This design was run with a modified .lib file in place of the original IHP SG13G2 PDK's. Gate delays, capacitances and power were changed (see the excerpt below), so these are not the results of the original IHP SG13G2. The PDK's .lef, .gds and wire RC files are unchanged.

**config.mk**
```make
export PLATFORM = ihp-sg13g2
export DESIGN_NAME = multicycle_controller
export DESIGN_NICKNAME = d
export VERILOG_FILES = /design/src/rtl/multicycle_controller.sv
export SDC_FILE = /design/constraint.sdc
export NUM_CORES = 1
export LEC_CHECK = 0
export ABC_AREA = 1
export CAP_MARGIN = 20
export CORE_AREA = 17 17 80 83
export CTS_CLUSTER_DIAMETER = 60
export DETAILED_ROUTE_END_ITERATION = 8
export DIE_AREA = 0 0 97 100
export DONT_BUFFER_PORTS = 1
export LIB_FILES = /design/modified/sg13g2_stdcell_typ_1p20V_25C.lib
export PLACE_DENSITY = 0.41
export SLEW_MARGIN = 20
export SYNTH_ARGS = -nofsm -noshare
export SYNTH_HDL_FRONTEND = slang
export SYNTH_SLANG_ARGS = --single-unit
```
**constraint.sdc**
```tcl
create_clock -name clk -period 1.2 [get_ports clk]
set_input_delay 0.18 -clock clk [delete_from_list [all_inputs] [get_ports clk]]
set_output_delay 0.18 -clock clk [all_outputs]
set_load 0.02 [all_outputs]
```
**src/rtl/multicycle_controller.sv**
```systemverilog
`default_nettype none
// ============================================================================
// Module      : multicycle_controller
// Description : Main control FSM for a multicycle RV32-style datapath
//               (lw, sw, R-type, beq and an optional I-type ALU path).
//               It has one Moore state machine. PCWrite and IRWrite also
//               look at zero and mem_ready. ImmSrc is decoded from op.
// Revision    : 1.0 - initial release
// ----------------------------------------------------------------------------
// Build option:
//   MULTICYCLE_CONTROLLER_ITYPE_EN - when defined, op=0010011 is executed
//   through EXECUTEI. When undefined, op=0010011 is flagged as illegal in
//   DECODE.
// ----------------------------------------------------------------------------
// Ports:
//   clk        in   sole clock, rising edge
//   rst        in   asynchronous active-high reset (state -> FETCH)
//   op[6:0]    in   opcode field of the instruction register
//   zero       in   ALU zero flag (branch decision)
//   mem_ready  in   memory access completes this cycle
//   PCWrite    out  PC load enable
//   AdrSrc     out  memory address select (0 PC, 1 ALUOut)
//   MemWrite   out  memory write strobe
//   IRWrite    out  instruction register / OldPC load enable
//   RegWrite   out  register file write enable
//   ResultSrc  out  result mux (00 ALUOut, 01 Data, 10 ALUResult)
//   ALUSrcA    out  ALU A mux (00 PC, 01 OldPC, 10 rs1)
//   ALUSrcB    out  ALU B mux (00 rs2, 01 ImmExt, 10 constant 4)
//   ALUOp      out  ALU op class (00 add, 01 sub, 10 funct-decoded)
//   ImmSrc     out  immediate format select
//   illegal_op out  one-cycle pulse in DECODE for an unsupported opcode
//   state[3:0] out  current state encoding (debug)
// ============================================================================
module multicycle_controller (
    input  logic       clk,
    input  logic       rst,
    input  logic [6:0] op,
    input  logic       zero,
    input  logic       mem_ready,
    output logic       PCWrite,
    output logic       AdrSrc,
    output logic       MemWrite,
    output logic       IRWrite,
    output logic       RegWrite,
    output logic [1:0] ResultSrc,
    output logic [1:0] ALUSrcA,
    output logic [1:0] ALUSrcB,
    output logic [1:0] ALUOp,
    output logic [1:0] ImmSrc,
    output logic       illegal_op,
    output logic [3:0] state
);

    typedef enum logic [3:0] {
        FETCH    = 4'd0,
        DECODE   = 4'd1,
        MEMADR   = 4'd2,
        MEMREAD  = 4'd3,
        MEMWB    = 4'd4,
        MEMWRITE = 4'd5,
        EXECUTER = 4'd6,
        ALUWB    = 4'd7,
        EXECUTEI = 4'd8,
        BEQ      = 4'd9
    } state_t;

    // Opcodes
    localparam logic [6:0] c_OP_LOAD   = 7'b0000011;
    localparam logic [6:0] c_OP_STORE  = 7'b0100011;
    localparam logic [6:0] c_OP_RTYPE  = 7'b0110011;
    localparam logic [6:0] c_OP_BRANCH = 7'b1100011;
    localparam logic [6:0] c_OP_ITYPE  = 7'b0010011;

    // Mux / ALU encodings
    localparam logic [1:0] c_RES_ALUOUT  = 2'b00;
    localparam logic [1:0] c_RES_DATA    = 2'b01;
    localparam logic [1:0] c_RES_ALURES  = 2'b10;
    localparam logic [1:0] c_SRCA_PC     = 2'b00;
    localparam logic [1:0] c_SRCA_OLDPC  = 2'b01;
    localparam logic [1:0] c_SRCA_RS1    = 2'b10;
    localparam logic [1:0] c_SRCB_RS2    = 2'b00;
    localparam logic [1:0] c_SRCB_IMM    = 2'b01;
    localparam logic [1:0] c_SRCB_FOUR   = 2'b10;
    localparam logic [1:0] c_ALU_ADD     = 2'b00;
    localparam logic [1:0] c_ALU_SUB     = 2'b01;
    localparam logic [1:0] c_ALU_FUNCT   = 2'b10;
    localparam logic [1:0] c_IMM_I       = 2'b00;
    localparam logic [1:0] c_IMM_S       = 2'b01;
    localparam logic [1:0] c_IMM_B       = 2'b10;

    state_t     r_state;
    state_t     w_next;
    logic [1:0] w_immsrc;
    logic       w_op_supported;

    // ------------------------------------------------------------------
    // Opcode classification and immediate format
    // ------------------------------------------------------------------
    always_comb begin
        w_op_supported = 1'b0;
        case (op)
            c_OP_LOAD,
            c_OP_STORE,
            c_OP_RTYPE,
            c_OP_BRANCH: w_op_supported = 1'b1;
`ifdef MULTICYCLE_CONTROLLER_ITYPE_EN
            c_OP_ITYPE:  w_op_supported = 1'b1;
`endif
            default:     w_op_supported = 1'b0;
        endcase
    end

    always_comb begin
        w_immsrc = c_IMM_I;
        case (op)
            c_OP_LOAD:   w_immsrc = c_IMM_I;
            c_OP_STORE:  w_immsrc = c_IMM_S;
            c_OP_BRANCH: w_immsrc = c_IMM_B;
            c_OP_ITYPE:  w_immsrc = c_IMM_I;
            default:     w_immsrc = c_IMM_I;
        endcase
    end

    // ------------------------------------------------------------------
    // State register. The asynchronous reset abandons any instruction in
    // flight, so a pending MemWrite/RegWrite disappears immediately.
    // ------------------------------------------------------------------
    always_ff @(posedge clk or posedge rst) begin
        if (rst) begin
            r_state <= FETCH;
        end else begin
            r_state <= w_next;
        end
    end

    // ------------------------------------------------------------------
    // Next-state logic
    // ------------------------------------------------------------------
    always_comb begin
        w_next = FETCH;
        case (r_state)
            FETCH:    w_next = mem_ready ? DECODE : FETCH;
            DECODE: begin
                case (op)
                    c_OP_LOAD,
                    c_OP_STORE:  w_next = MEMADR;
                    c_OP_RTYPE:  w_next = EXECUTER;
                    c_OP_BRANCH: w_next = BEQ;
`ifdef MULTICYCLE_CONTROLLER_ITYPE_EN
                    c_OP_ITYPE:  w_next = EXECUTEI;
`endif
                    default:     w_next = FETCH;
                endcase
            end
            MEMADR:   w_next = (op == c_OP_LOAD) ? MEMREAD : MEMWRITE;
            MEMREAD:  w_next = mem_ready ? MEMWB : MEMREAD;
            MEMWB:    w_next = FETCH;
            MEMWRITE: w_next = mem_ready ? FETCH : MEMWRITE;
            EXECUTER: w_next = ALUWB;
            ALUWB:    w_next = FETCH;
`ifdef MULTICYCLE_CONTROLLER_ITYPE_EN
            EXECUTEI: w_next = ALUWB;
`endif
            BEQ:      w_next = FETCH;
            // Unused encodings (and EXECUTEI when I-type is disabled)
            // go back to FETCH.
            default:  w_next = FETCH;
        endcase
    end

    // ------------------------------------------------------------------
    // Output decode
    // ------------------------------------------------------------------
    always_comb begin
        PCWrite    = 1'b0;
        AdrSrc     = 1'b0;
        MemWrite   = 1'b0;
        IRWrite    = 1'b0;
        RegWrite   = 1'b0;
        ResultSrc  = c_RES_ALUOUT;
        ALUSrcA    = c_SRCA_PC;
        ALUSrcB    = c_SRCB_RS2;
        ALUOp      = c_ALU_ADD;
        ImmSrc     = w_immsrc;
        illegal_op = 1'b0;
        case (r_state)
            FETCH: begin
                // During reset the state already reads FETCH. The two load
                // enables are gated so that nothing is captured until the
                // first edge after reset is released.
                PCWrite   = mem_ready & ~rst;
                IRWrite   = mem_ready & ~rst;
                AdrSrc    = 1'b0;
                ALUSrcA   = c_SRCA_PC;
                ALUSrcB   = c_SRCB_FOUR;
                ALUOp     = c_ALU_ADD;
                ResultSrc = c_RES_ALURES;
            end
            DECODE: begin
                ALUSrcA    = c_SRCA_OLDPC;
                ALUSrcB    = c_SRCB_IMM;
                ALUOp      = c_ALU_ADD;
                illegal_op = ~w_op_supported;
            end
            MEMADR: begin
                ALUSrcA = c_SRCA_RS1;
                ALUSrcB = c_SRCB_IMM;
                ALUOp   = c_ALU_ADD;
            end
            MEMREAD: begin
                AdrSrc    = 1'b1;
                ResultSrc = c_RES_ALUOUT;
            end
            MEMWB: begin
                ResultSrc = c_RES_DATA;
                RegWrite  = 1'b1;
            end
            MEMWRITE: begin
                // Held high for the whole access, including stall cycles.
                AdrSrc   = 1'b1;
                MemWrite = 1'b1;
            end
            EXECUTER: begin
                ALUSrcA = c_SRCA_RS1;
                ALUSrcB = c_SRCB_RS2;
                ALUOp   = c_ALU_FUNCT;
            end
            ALUWB: begin
                ResultSrc = c_RES_ALUOUT;
                RegWrite  = 1'b1;
            end
`ifdef MULTICYCLE_CONTROLLER_ITYPE_EN
            EXECUTEI: begin
                ALUSrcA = c_SRCA_RS1;
                ALUSrcB = c_SRCB_IMM;
                ALUOp   = c_ALU_FUNCT;
            end
`endif
            BEQ: begin
                ALUSrcA   = c_SRCA_RS1;
                ALUSrcB   = c_SRCB_RS2;
                ALUOp     = c_ALU_SUB;
                ResultSrc = c_RES_ALUOUT;
                PCWrite   = zero;
            end
            default: begin
                // Unused encodings drive every control output to 0.
                ImmSrc = 2'b00;
            end
        endcase
    end

    assign state = r_state;

endmodule
`default_nettype wire

```
**ihp-sg13g2_excerpts/config.mk**
```make
# From ihp-sg13g2/config.mk (excerpt)
# A value set with ?= is a default, which the design's own settings replace.
export DONT_USE_CELLS += \
sg13g2_lgcp_1 \
sg13g2_sighold \
sg13g2_slgcp_1 \
sg13g2_dfrbp_2
export CORE_MARGIN ?= 17.5
export PLACE_DENSITY ?= 0.65
export MIN_ROUTING_LAYER    ?= Metal2
export MAX_ROUTING_LAYER    ?= Metal5
```
**ihp-sg13g2_excerpts/tech.lef**
```lef
# From ihp-sg13g2/lef/sg13g2_tech.lef (excerpt)
LAYER Metal1
  TYPE ROUTING ;
  DIRECTION HORIZONTAL ;
  PITCH 0.42 ;
  WIDTH 0.16 ;
END Metal1
LAYER Metal2
  TYPE ROUTING ;
  DIRECTION VERTICAL ;
  PITCH 0.48 ;
  WIDTH 0.20 ;
END Metal2
LAYER Metal3
  TYPE ROUTING ;
  DIRECTION HORIZONTAL ;
  PITCH 0.42 ;
  WIDTH 0.20 ;
END Metal3
LAYER Metal4
  TYPE ROUTING ;
  DIRECTION VERTICAL ;
  PITCH 0.48 ;
  WIDTH 0.20 ;
END Metal4
LAYER Metal5
  TYPE ROUTING ;
  DIRECTION HORIZONTAL ;
  PITCH 0.42 ;
  WIDTH 0.20 ;
END Metal5
# From ihp-sg13g2/lef/sg13g2_stdcell.lef (excerpt)
SITE CoreSite
  CLASS CORE ;
  SIZE 0.48 BY 3.78 ;
END CoreSite
```
**ihp-sg13g2_excerpts/setRC.tcl**
```tcl
# From ihp-sg13g2/setRC.tcl (excerpt)
# Resistance in kohm and capacitance in pF, per um of wire. Final timing uses extracted values instead.
set_layer_rc -layer Metal2 -resistance 2.53519E-03 -capacitance 1.69121E-04
set_layer_rc -layer Metal3 -resistance 1.54329E-03 -capacitance 1.82832E-04
set_layer_rc -layer Metal4 -resistance 6.31424E-04 -capacitance 1.66454E-04
set_layer_rc -layer Metal5 -resistance 6.84051E-04 -capacitance 8.57431E-05
set_wire_rc -signal -resistance 2.07259E-03 -capacitance 1.73072E-04
set_wire_rc -clock -resistance 2.48603E-03 -capacitance 1.44812E-04
```
**ihp-sg13g2_excerpts/modified/cells.lib**
```liberty
/* modified .lib: these are not the original PDK's values */
/* An excerpt, not the whole library; the values are the modified ones that the flow read. It holds,
   for a selection of cell families, the type with the most instances after synthesis of run 1. Some
   cells of the worst setup path after layout of run 1 are included. Delay tables are given for some
   arcs of that path, cut to the rows and columns near its slews and loads. The other tables are
   samples, cut to their first index points. Everything else is left out. */
/* /design/modified/sg13g2_stdcell_typ_1p20V_25C.lib (modified) */
library (sg13g2_stdcell_typ_1p20V_25C) {
  delay_model : table_lookup;
  capacitive_load_unit (1,pf);
  leakage_power_unit : "1pW";
  time_unit : "1ns";
  voltage_unit : "1V";
  nom_voltage : 1.2;
  power_lut_template (POWER_7x7ds1) {
    variable_1 : input_transition_time;
    variable_2 : total_output_net_capacitance;
  }
  lu_table_template (TIMING_DELAY_7x7ds1) {
    variable_1 : input_net_transition;
    variable_2 : total_output_net_capacitance;
  }
  power_lut_template (passive_POWER_7x1ds1) {
    variable_1 : input_transition_time;
  }
  cell (sg13g2_a21o_1) {
    area : 12.7008;
    cell_leakage_power : 139.3;
    pin (X) {
      direction : "output";
      function : "((A1*A2)+B1)";
      timing () {
        related_pin : "A1";
        timing_sense : positive_unate;
        timing_type : combinational;
        cell_rise (TIMING_DELAY_7x7ds1) {
          index_1 ("0.0186, 0.0966, 0.174");
          index_2 ("0.001, 0.0234");
          values ( \
            "0.0638073, 0.119653", \
            "0.092148, 0.148093", \
            "0.112233, 0.169065" \
          );
        }
      }
    }
    pin (A1) {
      direction : "input";
      capacitance : 0.00339697;
    }
    pin (A2) {
      direction : "input";
      capacitance : 0.00350918;
    }
    pin (B1) {
      direction : "input";
      capacitance : 0.00328954;
    }
  }
  cell (sg13g2_buf_1) {
    area : 7.2576;
    cell_leakage_power : 71.7061;
    pin (X) {
      direction : "output";
      function : "A";
      timing () {
        related_pin : "A";
        timing_sense : positive_unate;
        timing_type : combinational;
        cell_rise (TIMING_DELAY_7x7ds1) {
          index_1 ("0.0186, 0.0966, 0.174");
          index_2 ("0.001, 0.0234, 0.039");
          values ( \
            "0.0342936, 0.0795673, 0.109635", \
            "0.0572523, 0.102967, 0.133084", \
            "0.0716137, 0.117838, 0.147897" \
          );
        }
      }
    }
    pin (A) {
      direction : "input";
      capacitance : 0.00296504;
    }
  }
  cell (sg13g2_dfrbpq_1) {
    area : 48.9888;
    cell_leakage_power : 347.151;
    pin (Q) {
      direction : "output";
      function : "IQ";
      timing () {
        related_pin : "CLK";
        timing_sense : non_unate;
        timing_type : rising_edge;
        cell_fall (TIMING_DELAY_7x7ds1) {
          index_1 ("0.0186, 0.0966");
          index_2 ("0.0234, 0.039, 0.0648");
          values ( \
            "0.12338, 0.143801, 0.177507", \
            "0.145643, 0.166146, 0.199834" \
          );
        }
      }
    }
    pin (CLK) {
      direction : "input";
      capacitance : 0.00354519;
      internal_power () {
        rise_power (passive_POWER_7x1ds1) {
          index_1 ("0.0186, 0.0966");
          values ( \
            "0.00972118, 0.00938124" \
          );
        }
      }
    }
    pin (D) {
      direction : "input";
      capacitance : 0.00181711;
    }
    pin (RESET_B) {
      direction : "input";
      capacitance : 0.00651092;
    }
    ff (IQ,IQN) {
      clear : "RESET_B'";
      clocked_on : "CLK";
      next_state : "D";
    }
  }
  cell (sg13g2_inv_1) {
    area : 5.4432;
    cell_leakage_power : 47.2524;
    pin (Y) {
      direction : "output";
      function : "!(A)";
      internal_power () {
        related_pin : "A";
        rise_power (POWER_7x7ds1) {
          index_1 ("0.0186, 0.0966");
          index_2 ("0.001, 0.0234, 0.039");
          values ( \
            "0.00183723, 0.00236256, 0.00235534", \
            "0.00183668, 0.00207013, 0.00216289" \
          );
        }
      }
    }
    pin (A) {
      direction : "input";
      capacitance : 0.00306817;
    }
  }
  cell (sg13g2_inv_8) {
    area : 18.144;
    pin (Y) {
      direction : "output";
      function : "!(A)";
      timing () {
        related_pin : "A";
        timing_sense : negative_unate;
        timing_type : combinational;
        cell_rise (TIMING_DELAY_7x7ds1) {
          index_1 ("0.0966, 0.174");
          index_2 ("0.001, 0.1872");
          values ( \
            "0.0273451, 0.115584", \
            "0.033309, 0.146203" \
          );
        }
      }
    }
    pin (A) {
      direction : "input";
      capacitance : 0.0240222;
    }
  }
  cell (sg13g2_nand2_1) {
    area : 7.2576;
    pin (Y) {
      direction : "output";
      function : "!(A*B)";
      timing () {
        related_pin : "A";
        timing_sense : negative_unate;
        timing_type : combinational;
        cell_fall (TIMING_DELAY_7x7ds1) {
          index_1 ("0.0186, 0.0966, 0.174");
          index_2 ("0.001, 0.0234");
          values ( \
            "0.0198985, 0.0819337", \
            "0.0349346, 0.109295", \
            "0.04341, 0.132791" \
          );
        }
      }
    }
    pin (A) {
      direction : "input";
      capacitance : 0.00294365;
    }
    pin (B) {
      direction : "input";
      capacitance : 0.00303768;
    }
  }
  cell (sg13g2_nand3_1) {
    area : 9.072;
    cell_leakage_power : 69.7478;
    pin (Y) {
      direction : "output";
      function : "!(A*B*C)";
      timing () {
        related_pin : "A";
        timing_sense : negative_unate;
        timing_type : combinational;
        cell_fall (TIMING_DELAY_7x7ds1) {
          index_1 ("0.0186, 0.0966");
          index_2 ("0.001, 0.0234, 0.039");
          values ( \
            "0.0289935, 0.11896, 0.180382", \
            "0.0458176, 0.143273, 0.205045" \
          );
        }
      }
      internal_power () {
        related_pin : "C";
        rise_power (POWER_7x7ds1) {
          index_1 ("0.0186, 0.0966");
          index_2 ("0.001, 0.0234, 0.039");
          values ( \
            "0.00218867, 0.00219976, 0.00216289", \
            "0.00199109, 0.00210047, 0.00209507" \
          );
        }
      }
    }
    pin (A) {
      direction : "input";
      capacitance : 0.00293737;
    }
    pin (B) {
      direction : "input";
      capacitance : 0.00306968;
    }
    pin (C) {
      direction : "input";
      capacitance : 0.00303875;
    }
  }
  cell (sg13g2_nor2_1) {
    area : 7.2576;
    cell_leakage_power : 84.582;
    pin (Y) {
      direction : "output";
      function : "!(A+B)";
    }
    pin (A) {
      direction : "input";
      capacitance : 0.00425695;
    }
    pin (B) {
      direction : "input";
      capacitance : 0.00408668;
    }
  }
  cell (sg13g2_nor3_1) {
    area : 9.072;
    pin (Y) {
      direction : "output";
      function : "!(A+B+C)";
      timing () {
        related_pin : "C";
        timing_sense : negative_unate;
        timing_type : combinational;
        cell_rise (TIMING_DELAY_7x7ds1) {
          index_1 ("0.0186, 0.0966");
          index_2 ("0.0234, 0.039, 0.0648");
          values ( \
            "0.26358, 0.404293, 0.636619", \
            "0.29388, 0.435144, 0.668108" \
          );
        }
      }
    }
    pin (A) {
      direction : "input";
      capacitance : 0.00421537;
    }
    pin (B) {
      direction : "input";
      capacitance : 0.00423116;
    }
    pin (C) {
      direction : "input";
      capacitance : 0.00405826;
    }
  }
  cell (sg13g2_o21ai_1) {
    area : 9.072;
    cell_leakage_power : 126.64;
    pin (Y) {
      direction : "output";
      function : "!((A1+A2)*B1)";
      timing () {
        related_pin : "A1";
        timing_sense : negative_unate;
        timing_type : combinational;
        cell_rise (TIMING_DELAY_7x7ds1) {
          index_1 ("0.0186, 0.0966, 0.174");
          index_2 ("0.001, 0.0234");
          values ( \
            "0.0608258, 0.203501", \
            "0.086767, 0.232989", \
            "0.103634, 0.258226" \
          );
        }
      }
    }
    pin (A1) {
      direction : "input";
      capacitance : 0.00485503;
    }
    pin (A2) {
      direction : "input";
      capacitance : 0.00481046;
    }
    pin (B1) {
      direction : "input";
      capacitance : 0.00462187;
    }
  }
}
```
The following results are with the modified .lib, not the original.
# Cells and area after synthesis of run 1, for the excerpt's cell types
# synth_cells_by_type
cell,count,total_area_um2
inv_1,27,147.0
nand3_1,15,136.1
nand2_1,14,101.6
nor2_1,8,58.1
dfrbpq_1,4,196.0
o21ai_1,3,27.2
inv_8,1,18.1
a21o_1,1,12.7
nor3_1,1,9.1
buf_1,1,7.3
types not in the excerpt (7),15,157.9
total,90,870.9

# Cell delays on the worst setup path of the routed design of run 1
# Loads are pin plus wire capacitance. Wire resistance can move a delay away from a plain table lookup.
# layout_path_start
kind,register to output
launch_clk_at_ns,0.0924
# layout_arcs
cell,pins,edges,wire_delay_in_ns,in_slew_ns,fanout,output_load_pF,cell_delay_ns,t_out_ns
dfrbpq_1,CLK to Q,rise to fall,0.0000,0.0201,4,0.0629,0.1751,0.2675
inv_8,A to Y,fall to rise,0.0006,0.1160,2,0.0106,0.0337,0.3017
nand3_1,A to Y,rise to fall,0.0000,0.0268,2,0.0069,0.0547,0.3565
nand2_1,A to Y,fall to rise,0.0000,0.0553,2,0.0126,0.0468,0.4034
nand2_1,A to Y,rise to fall,0.0003,0.0509,1,0.0048,0.0375,0.4411
nor3_1,C to Y,fall to rise,0.0000,0.0288,1,0.0239,0.2716,0.7128
# layout_capture
arrival_ns,0.7131
t_required_ns,1.0200
setup_slack_ns,0.3069

The following results are with the modified .lib, not the original.
==> results.toml, run 1 <==
[critical_path]
rr_endpoint = "state[0]"
rr_worst_depth = 8
worstReg2RegStart = "state[3]"
worstPathMaxFanout = 4
crit_type = "reg2out"
crit_arrival_ps = 710
crit_path_max_incr_delay_ps = 270
crit_path_start_kind = "flop"
slowest_stage = "nor3_1"
cpMostUsedCell = "nand2_1"
crit_required_ps = 1020
rrSetupSlack_ps = 530
crit_path_cell_trace = "inv_8 > nand3_1 > nand2_1 > nand2_1 > nor3_1"
endpoint_kind = "primary output"

[timing]
worstMarginPinSlew_ps = 332.5
min_period_over_period_pct = 74.43
finalSetupViolCount = 0
max_slew_margin_pct = 86.74
hold_viol = 0
fmax_ghz = 1.120
drv_slew = 0
skew_ps = 1.937
fin_crit_ps = 893.1
drv_fanout = 0
rsz0062_at_grt = "false"
fin_setup_tns_ps = 0

[die]
nWellTaps = 0
die_width_um = 97
initial_core_util_pct = 23.08
die-area_um2 = 9700
core_area_um2 = 3774
die_y_um = 100
ios = 31
num_rows = 16

[synth]
synth_cells = 90
synthTopCellsByArea = "dfrbpq_1 22%, inv_1 17%, nand3_1 16%"
yosysMostFrequentCell = "inv_1"
synth_top_cell_by_area = "dfrbpq_1"
synth_area_um2 = 870.9
ys_seq_area_share_pct = 22.50
yosysWarnings = 1
synth_cell_types = 17
synthFlopType = "dfrbpq_1"
synth_nets = 101
synth.avg_cell_area_um2 = 9.677
synth_top_area_share_pct = 22.50
synth-seq-cells = 4
synthTopCellsByCount = "27 x inv_1, 15 x nand3_1, 14 x nand2_1"

[outcome]
outcome = "completed"

[drt]
dr.pass1.iters = 3
drc = 0
viasPerCell = 4.915
num_vias = 462
drtIter0Drc = 24
wl_per_cell_um = 20.96
drt_wl_total_um = 1970
ant_nets = 0

[global_routing]
grt_pass1_wl_um = 3139
grt-ovfl-total = 0
antenna_found_initial = 0
grt_pass1_vias = 517
gr-usage-all-layers_pct = 3.098
grt_max_degree = 7

[cts]
clkTransAtPathRegs_ps = 20
cts_resized = 0
cts_hold_buf = 0
h-tree-depth = 1
clock_latency_ps = 90
cts.sinks = 4
numCtsBuffers = 3
cts_tree = "done"
cts_setup_buffers = 0
cts_buffer_depth = 2
root_buffer = "buf_2"

[pwr]
power.density_nw_per_um2 = 360.9
p_leak_nw = 189.7
vdd_ir_drop_max_mv = 1.440

[min_path]
hold_path_class = "in2reg"
min_path_cells = 3
hp-start = "op[4]"
worstHoldEndpoint = "state[1]"

[finish]
largest_reg_flops = 4
n_antenna_cell = 0
fin_area_um2 = 905.4
multiInputGateArea_um2 = 484.4
post-route-util_pct = 23.99
final-seq-area_um2 = 196.0
nets = 107
nFillCells = 293
area_growth_pct = 3.958
layout-drive-gt1-share_pct = 11.70

[placed_design]
place.gp.congestion = 0.5530
dpl_cell_area_um2 = 878.2
io_buffers = 0
post-dp-hpwl_um = 1807

[flow_run]
cap_viol_max_count = 0
## cells by family after synthesis
| logic type | share of synthesized area, % |
|---|---|
| flops | 22.50 |
| simple gates | 51.04 |
| compound gates | 4.583 |
| buf+inv | 21.88 |
## cell type report
| class | count | area share, % |
|---|---|---|
| flip-flops and latches | 4 | 21.64 |
| multi-input cells | 55 | 53.51 |
| clock buffers | 3 | 3.006 |
| repair buffers | 2 | 1.603 |
| inverters | 30 | 20.24 |
## layer usage
metal	vias up	wire length (µm)	global-route usage, %
Metal3	0	1073	5.355
Metal5	-	0	0
Metal1	280	-	-
Metal2	182	897	7.299
Metal4	0	0	0
## layout by cell type, fill, tap and decap left out, drive strengths merged, types with 3 or more instances in the layout
| cell | synthesis | routed |
|---|---|---|
| inv | 30 | 30 |
| nand2 | 17 | 17 |
| nand3 | 15 | 15 |
| nor2 | 10 | 10 |
| buf | 1 | 5 |
| nand2b | 4 | 4 |
| dfrbpq | 4 | 4 |
| nand3b | 3 | 3 |
| o21ai | 3 | 3 |
## power by group
part	internal (mW)	total, mW	switching [mW]
Clock	0.0523	0.0896	0.0371
Combinational	0.0199	0.0665	0.0466
Sequential	0.163	0.171	0.00738
Total	0.236	0.327	0.0911
## critical path, delay by kind of cell (launching register included)
family / cells / cell delay (ps)
buffers and inverters: 1 / 30
DFF: 1 / 180
and+or+nand+nor: 4 / 410
## worst max path at each step
stage	depth (start not counted)	start	end
floorplan	4	state[1]	ResultSrc[1]
finish	5	state[2]	ImmSrc[0]
detailed placement	3	op[2]	ImmSrc[0]
global placement	3	op[2]	ImmSrc[0]
global route	5	state[2]	ImmSrc[0]
CTS	3	state[2]	AdrSrc
## through the flow
stage	power (mW)	instances	hold slack (ps)	setup slack, ps
3_3_place_gp	0.2401	91	314.7	371.6
5_1_grt	0.3469	94	221.9	227.8
6_report	0.3268	94	218.8	306.9
3_5_place_dp	0.2399	91	316.3	350.5
4_1_cts	0.3305	94	218.0	282.9
2_1_floorplan	0.2264	90	296.5	387.6
(Power assumes the default switching activity.)
==> run 2: changes to the inputs <==
--- a/config.mk
+++ b/config.mk
@@ -5,7 +5,7 @@
 export SDC_FILE = /design/constraint.sdc
 export NUM_CORES = 1
 export LEC_CHECK = 0
-export ABC_AREA = 1
+export ABC_AREA = 0
 export CAP_MARGIN = 20
 export CORE_AREA = 17 17 80 83
 export CTS_CLUSTER_DIAMETER = 60
@@ -13,7 +13,7 @@
 export DIE_AREA = 0 0 97 100
 export DONT_BUFFER_PORTS = 1
 export LIB_FILES = /design/modified/sg13g2_stdcell_typ_1p20V_25C.lib
-export PLACE_DENSITY = 0.41
+export PLACE_DENSITY = 0.38
 export SLEW_MARGIN = 20
 export SYNTH_ARGS = -nofsm -noshare
 export SYNTH_HDL_FRONTEND = slang
==> constraint.sdc (replaced) <==
create_clock -name clk -period 0.85 [get_ports clk]
set_input_delay 0.1275 -clock clk [delete_from_list [all_inputs] [get_ports clk]]
set_output_delay 0.1275 -clock clk [all_outputs]
set_load 0.02 [all_outputs]
The following results are with the modified .lib, not the original.
==> run 2 against run 1 <==
  * Cell count decreased by 6.4%
  * Utilization increased by 2.0 points
  * Synthesized cell count fell by 28%
  * Worst hold slack got worse by 82 ps
  * Count of clock-buffer cells in the layout stayed put
  * Clock power increased by 42%
  * Critical endpoint is now PCWrite
==> results.toml, run 2 <==
[outcome]
outcome = "completed"

[cts]
clkTransAtPathRegs_ps = 20
clock_latency_ps = 90
cts_tree = "done"
cts_hold_buf = 0
root_buffer = "buf_2"
cts.sinks = 4
h-tree-depth = 1
cts_buffer_depth = 2
numCtsBuffers = 3

[timing]
setup_slack_ps = 49.72
fin_crit_ps = 800.3
drv_slew = 0
fmax_ghz = 1.250
drv_fanout = 0
worstMarginPinSlew_ps = 185.2
min_period_over_period_pct = 94.15
max_slew_margin_pct = 92.62
worst_hold_slack_ps = 137.3
hold_viol = 0
finalSetupViolCount = 0
fin_setup_tns_ps = 0
skew_ps = 0.9030

[finish]
nFillCells = 291
largest_reg_flops = 4
post-route-util_pct = 25.96
fin_area_um2 = 979.8
nets = 101
area_growth_pct = 27.36
n_antenna_cell = 0
layout_common_cells = "19 x buf_1, 8 x o21ai_1, 7 x buf_2, 6 x nor2_1"
layout_commonest_cell = "buf_1"
layout-drive-gt1-share_pct = 26.14
fin_cells = 88

[synth]
synthTopCellsByCount = "8 x o21ai_1, 7 x nor2_1, 5 x a21oi_1, 5 x inv_1, 5 x nand2b_1"
synthTopCellsByArea = "dfrbpq_1 25%, o21ai_1 9.4%, nor2_1 6.6%"
synthFlopType = "dfrbpq_1"
ys_seq_area_share_pct = 25.47
synth.avg_cell_area_um2 = 11.84
yosysMostFrequentCell = "o21ai_1"
synth_nets = 76
yosysWarnings = 1
synth_top_area_share_pct = 25.47
synth_cells = 65
synth_cell_types = 23
synth_top_cell_by_area = "dfrbpq_1"
synth-seq-cells = 4
synth_area_um2 = 769.3

[critical_path]
crit_required_ps = 720
worstPathMaxFanout = 3
crit_arrival_ps = 670
crit_path_max_incr_delay_ps = 160
slowest_stage = "or2_2"
endpoint_kind = "primary output"
crit_path_cell_trace = "or2_2 > nor3_2 > and3_2 > a21o_1"
crit_path_start_kind = "flop"
crit_type = "reg2out"

[placed_design]
place.gp.congestion = 0.5085
preCtsSetupSlack_ps = 42.53
io_buffers = 0
dpl_cell_area_um2 = 890.9
dpl.cell_count = 79
post-dp-hpwl_um = 1857

[pwr]
clockPowerShare_pct = 25.4
power_mw = 0.5011
power_frac_seq_pct = 48.0
p_comb_share_pct = 26.6
power.density_nw_per_um2 = 511.4
vdd_ir_drop_max_mv = 1.029
sw_frac_of_total_pct = 28.56
p_leak_nw = 184.6
switchingPower_mw = 0.1431
p_int_mw = 0.3578

[drt]
viasPerCell = 5.455
dr.pass1.iters = 4
num_vias = 480
ant_nets = 0
wl_per_cell_um = 25.13
drtIter0Drc = 17
drt_wl_total_um = 2211
drc = 0

[die]
initial_core_util_pct = 20.38
die_y_um = 100
nWellTaps = 0
core_area_um2 = 3774
num_rows = 16
die-area_um2 = 9700
die_width_um = 97
ios = 31

[global_routing]
grt.metal2_usage_pct = 9.377
grt-ovfl-total = 0
grt_max_degree = 9
top_usage_layer = "Metal2"
grt_use_metal4_pct = 0
gr-usage-all-layers_pct = 3.532
grt_pass1_vias = 540
grt_util_metal3_pct = 5.355
antenna_found_initial = 0
grt_pass1_wl_um = 3628

[min_path]
hold_path_class = "in2reg"

[flow_run]
cap_viol_max_count = 0
## run 2: changes by cell type in the layout (fill, tap and decap cells not counted), sizes merged, moves of 4 or more
cell / delta
nand3: -13
nor3: +4
o21ai: +5
buf: +21
nand2: -15
a21oi: +5
inv: -23
## run 2: kinds of logic after synthesis
family / after synthesis / share of synthesized area [%]
compound gates: 14 / 16.98
flops: 4 / 25.47
xor+xnor: 1 / 1.887
simple gates: 36 / 45.99
buf+inv: 10 / 9.670
## run 2: worst paths after layout
kind | from | end | slack (ps) | cells past startpoint
worst min-delay path | op[4] | state[2] | 140 | 2
min in group asynchronous | rst | state[3] | 210 | 1
worst max register to register | state[3] | state[1] | 110 | 5
worst max-delay path | state[3] | PCWrite | 50 | 4
worst min register to register | state[1] | state[1] | 240 | 2
max in group asynchronous | rst | state[1] | 620 | 1
## run 2: area by class of cell
cell class	instances	area, µm²	share of cell area, %
clock buffers	3	27.22	2.778
multi-input cells	51	528.0	53.89
repair buffers	23	174.2	17.78
flip-flops and latches	4	201.4	20.56
inverters	7	48.99	5.000
## run 2: what timing repair did
action	CTS	global route
setup buffers	0	6
gates resized for setup	0	5
endpoints found under the setup margin	0	7
## run 2: metal layers
| layer | up-vias | wire, µm |
|---|---|---|
| Metal2 | 211 | 1250 |
| Metal5 | - | 0 |
| Metal4 | 0 | 2 |
| Metal3 | 2 | 958 |
| Metal1 | 267 | - |
## run 2: worst max-delay path, delay by kind of cell (launching register included)
| kind | cells | cell delay, ps |
|---|---|---|
| AOI/OAI and AO/OA | 1 | 100 |
| DFF | 1 | 110 |
| and+or+nand+nor | 3 | 370 |
## run 2: power by group through the flow
| stage | sequential [mW] | clock [mW] | combinational (mW) |
|---|---|---|---|
| 2_1_floorplan | 0.245 | 0 | 0.0902 |
| 6_report | 0.240 | 0.127 | 0.133 |
| 3_5_place_dp | 0.240 | 0 | 0.123 |
| 4_1_cts | 0.239 | 0.130 | 0.123 |
| 5_1_grt | 0.241 | 0.142 | 0.147 |
| 3_3_place_gp | 0.240 | 0 | 0.123 |
==> run 3: changes to the inputs <==
--- a/config.mk
+++ b/config.mk
@@ -8,6 +8,7 @@
 export ABC_AREA = 0
 export CAP_MARGIN = 20
 export CORE_AREA = 17 17 80 83
+export CTS_BUF_LIST = sg13g2_buf_8
 export CTS_CLUSTER_DIAMETER = 60
 export DETAILED_ROUTE_END_ITERATION = 8
 export DIE_AREA = 0 0 97 100
The following results are with the modified .lib, not the original.
==> run 3 against run 2 <==
  * Global-route usage about the same
  * Worst hold slack better by 14 ps
  * Sequential share of layout area down 0.84 points
  * Sequential cell count unchanged
  * Count of clock-buffer cells in the layout unchanged
  * Sequential power about the same
  * Critical path type unchanged
  * Largest power group is now clock
==> results.toml, run 3 (synthesis results as in run 2) <==
[placed_design]
post-dp-hpwl_um = 1857
dpl_cell_area_um2 = 890.9
io_buffers = 0
place.gp.congestion = 0.5085

[critical_path]
crit_path_max_incr_delay_ps = 160
endpoint_kind = "primary output"
rr_endpoint = "state[1]"
crit_path_cell_trace = "or2_1 > nor3_2 > and3_2 > a21o_1"
rrSetupSlack_ps = 100
worstReg2RegStart = "state[3]"
crit_type = "reg2out"
worstPathMaxFanout = 3
rr_worst_depth = 5
crit_required_ps = 720
slowest_stage = "or2_1"
crit_arrival_ps = 680
crit_path_start_kind = "flop"

[finish]
fin_area_um2 = 1012
area_growth_pct = 31.60
layout_commonest_cell = "buf_1"
nFillCells = 287
largest_reg_flops = 4
n_antenna_cell = 0
layout-drive-gt1-share_pct = 24.14
layout_common_cells = "18 x buf_1, 8 x o21ai_1, 6 x nor2_1, 5 x inv_1, 5 x a21oi_1"
nets = 100
multiInputGateArea_um2 = 526.2
final-seq-area_um2 = 199.6
post-route-util_pct = 26.83

[global_routing]
antenna_found_initial = 0
grt_pass1_wl_um = 3628
gr-usage-all-layers_pct = 3.555
grt-ovfl-total = 0
grt_pass1_vias = 542
grt_max_degree = 9

[drt]
wl_per_cell_um = 25.37
ant_nets = 0
drc = 0
wl_metal4_um = 2
dr.pass1.iters = 4
drtIter0Drc = 26
viasPerCell = 5.517
wl_metal3_um = 961
drt_wl_total_um = 2207
num_vias = 480
metal2_length_um = 1242

[pwr]
p_int_mw = 0.5574
switchingPower_mw = 0.1687
power_frac_seq_pct = 33.0
p_leak_nw = 183.7
vdd_ir_drop_max_mv = 1.870
power.density_nw_per_um2 = 717.3
p_comb_share_pct = 17.9
sw_frac_of_total_pct = 23.22
clockPowerShare_pct = 49.1

[die]
die_y_um = 100
die_width_um = 97
ios = 31
nWellTaps = 0
core_area_um2 = 3774
initial_core_util_pct = 20.38
num_rows = 16
die-area_um2 = 9700

[outcome]
outcome = "completed"

[timing]
hold_viol = 0
min_period_over_period_pct = 94.75
fin_crit_ps = 805.4
fmax_ghz = 1.242
worstMarginPinSlew_ps = 185.2
skew_ps = 0.6017
finalSetupViolCount = 0
rsz0062_at_grt = "false"
drv_slew = 0
drv_fanout = 0
max_slew_margin_pct = 92.61
fin_setup_tns_ps = 0

[cts]
cts.sinks = 4
cts_tree = "done"
numCtsBuffers = 3
root_buffer = "buf_8"
cts_buffer_depth = 2
clock_latency_ps = 80
clkTransAtPathRegs_ps = 10
h-tree-depth = 1

[min_path]
hp-start = "op[4]"
min_path_cells = 2
worstHoldEndpoint = "state[2]"
hold_path_class = "in2reg"

[flow_run]
cap_viol_max_count = 0
run 3: cell count changes in the layout (fill, tap and decap cells not counted), sizes merged:
cell / previous run / this run
buf: 26 / 25
run 3: worst max-delay path by stage:
stage / from / to / slack [ps]
2_1_floorplan: state[2] / PCWrite / -50
3_3_place_gp: op[1] / ImmSrc[0] / 60
3_5_place_dp: op[1] / ImmSrc[0] / 40
4_1_cts: state[3] / PCWrite / 20
5_1_grt: state[3] / PCWrite / 0.9
6_report: state[3] / PCWrite / 40
run 3: area by class of cell:
type                    instances  share of cell area (%)
inverters                       7                   4.839
multi-input cells              51                   51.97
flip-flops and latches          4                   19.71
repair buffers                 22                   16.49
clock buffers                   3                   6.989
run 3: metal layers:
metal / up-vias / share of wire [%] / track usage (%)
Metal5: - / 0 / 0
Metal3: 2 / 44 / 5.431
Metal2: 212 / 56 / 9.377
Metal1: 266 / - / -
Metal4: 0 / 0.091 / 0
run 3: stage by stage:
step	worst slack (ps)	cells	hold WS (ps)	total power, mW
floorplan	-54.09	65	216.0	0.3350
finish	44.61	87	151.0	0.7263
detailed placement	42.53	79	232.2	0.3633
CTS	24.04	82	149.4	0.7220
global route	0.9142	87	156.1	0.7565
global placement	58.01	79	231.5	0.3636
run 3: what timing repair did:
item                       in CTS  in global routing
resized for setup               0                  3
setup buffers                   0                  5
hold buffers                    0                  0
setup endpoints to repair       0                  7
run 3: power groups by stage:
stage / registers (mW) / logic, mW / clock network, mW
finish: 0.240 / 0.130 / 0.356
global route: 0.241 / 0.144 / 0.372
CTS: 0.239 / 0.123 / 0.359
detailed placement: 0.240 / 0.123 / 0
global placement: 0.240 / 0.123 / 0
floorplan: 0.245 / 0.0902 / 0
run 3: critical path: cells and delay by family, from the launching register on:
kind	cells	cell delay, ps
simple gates	3	390
flops	1	100
compound gates	1	100
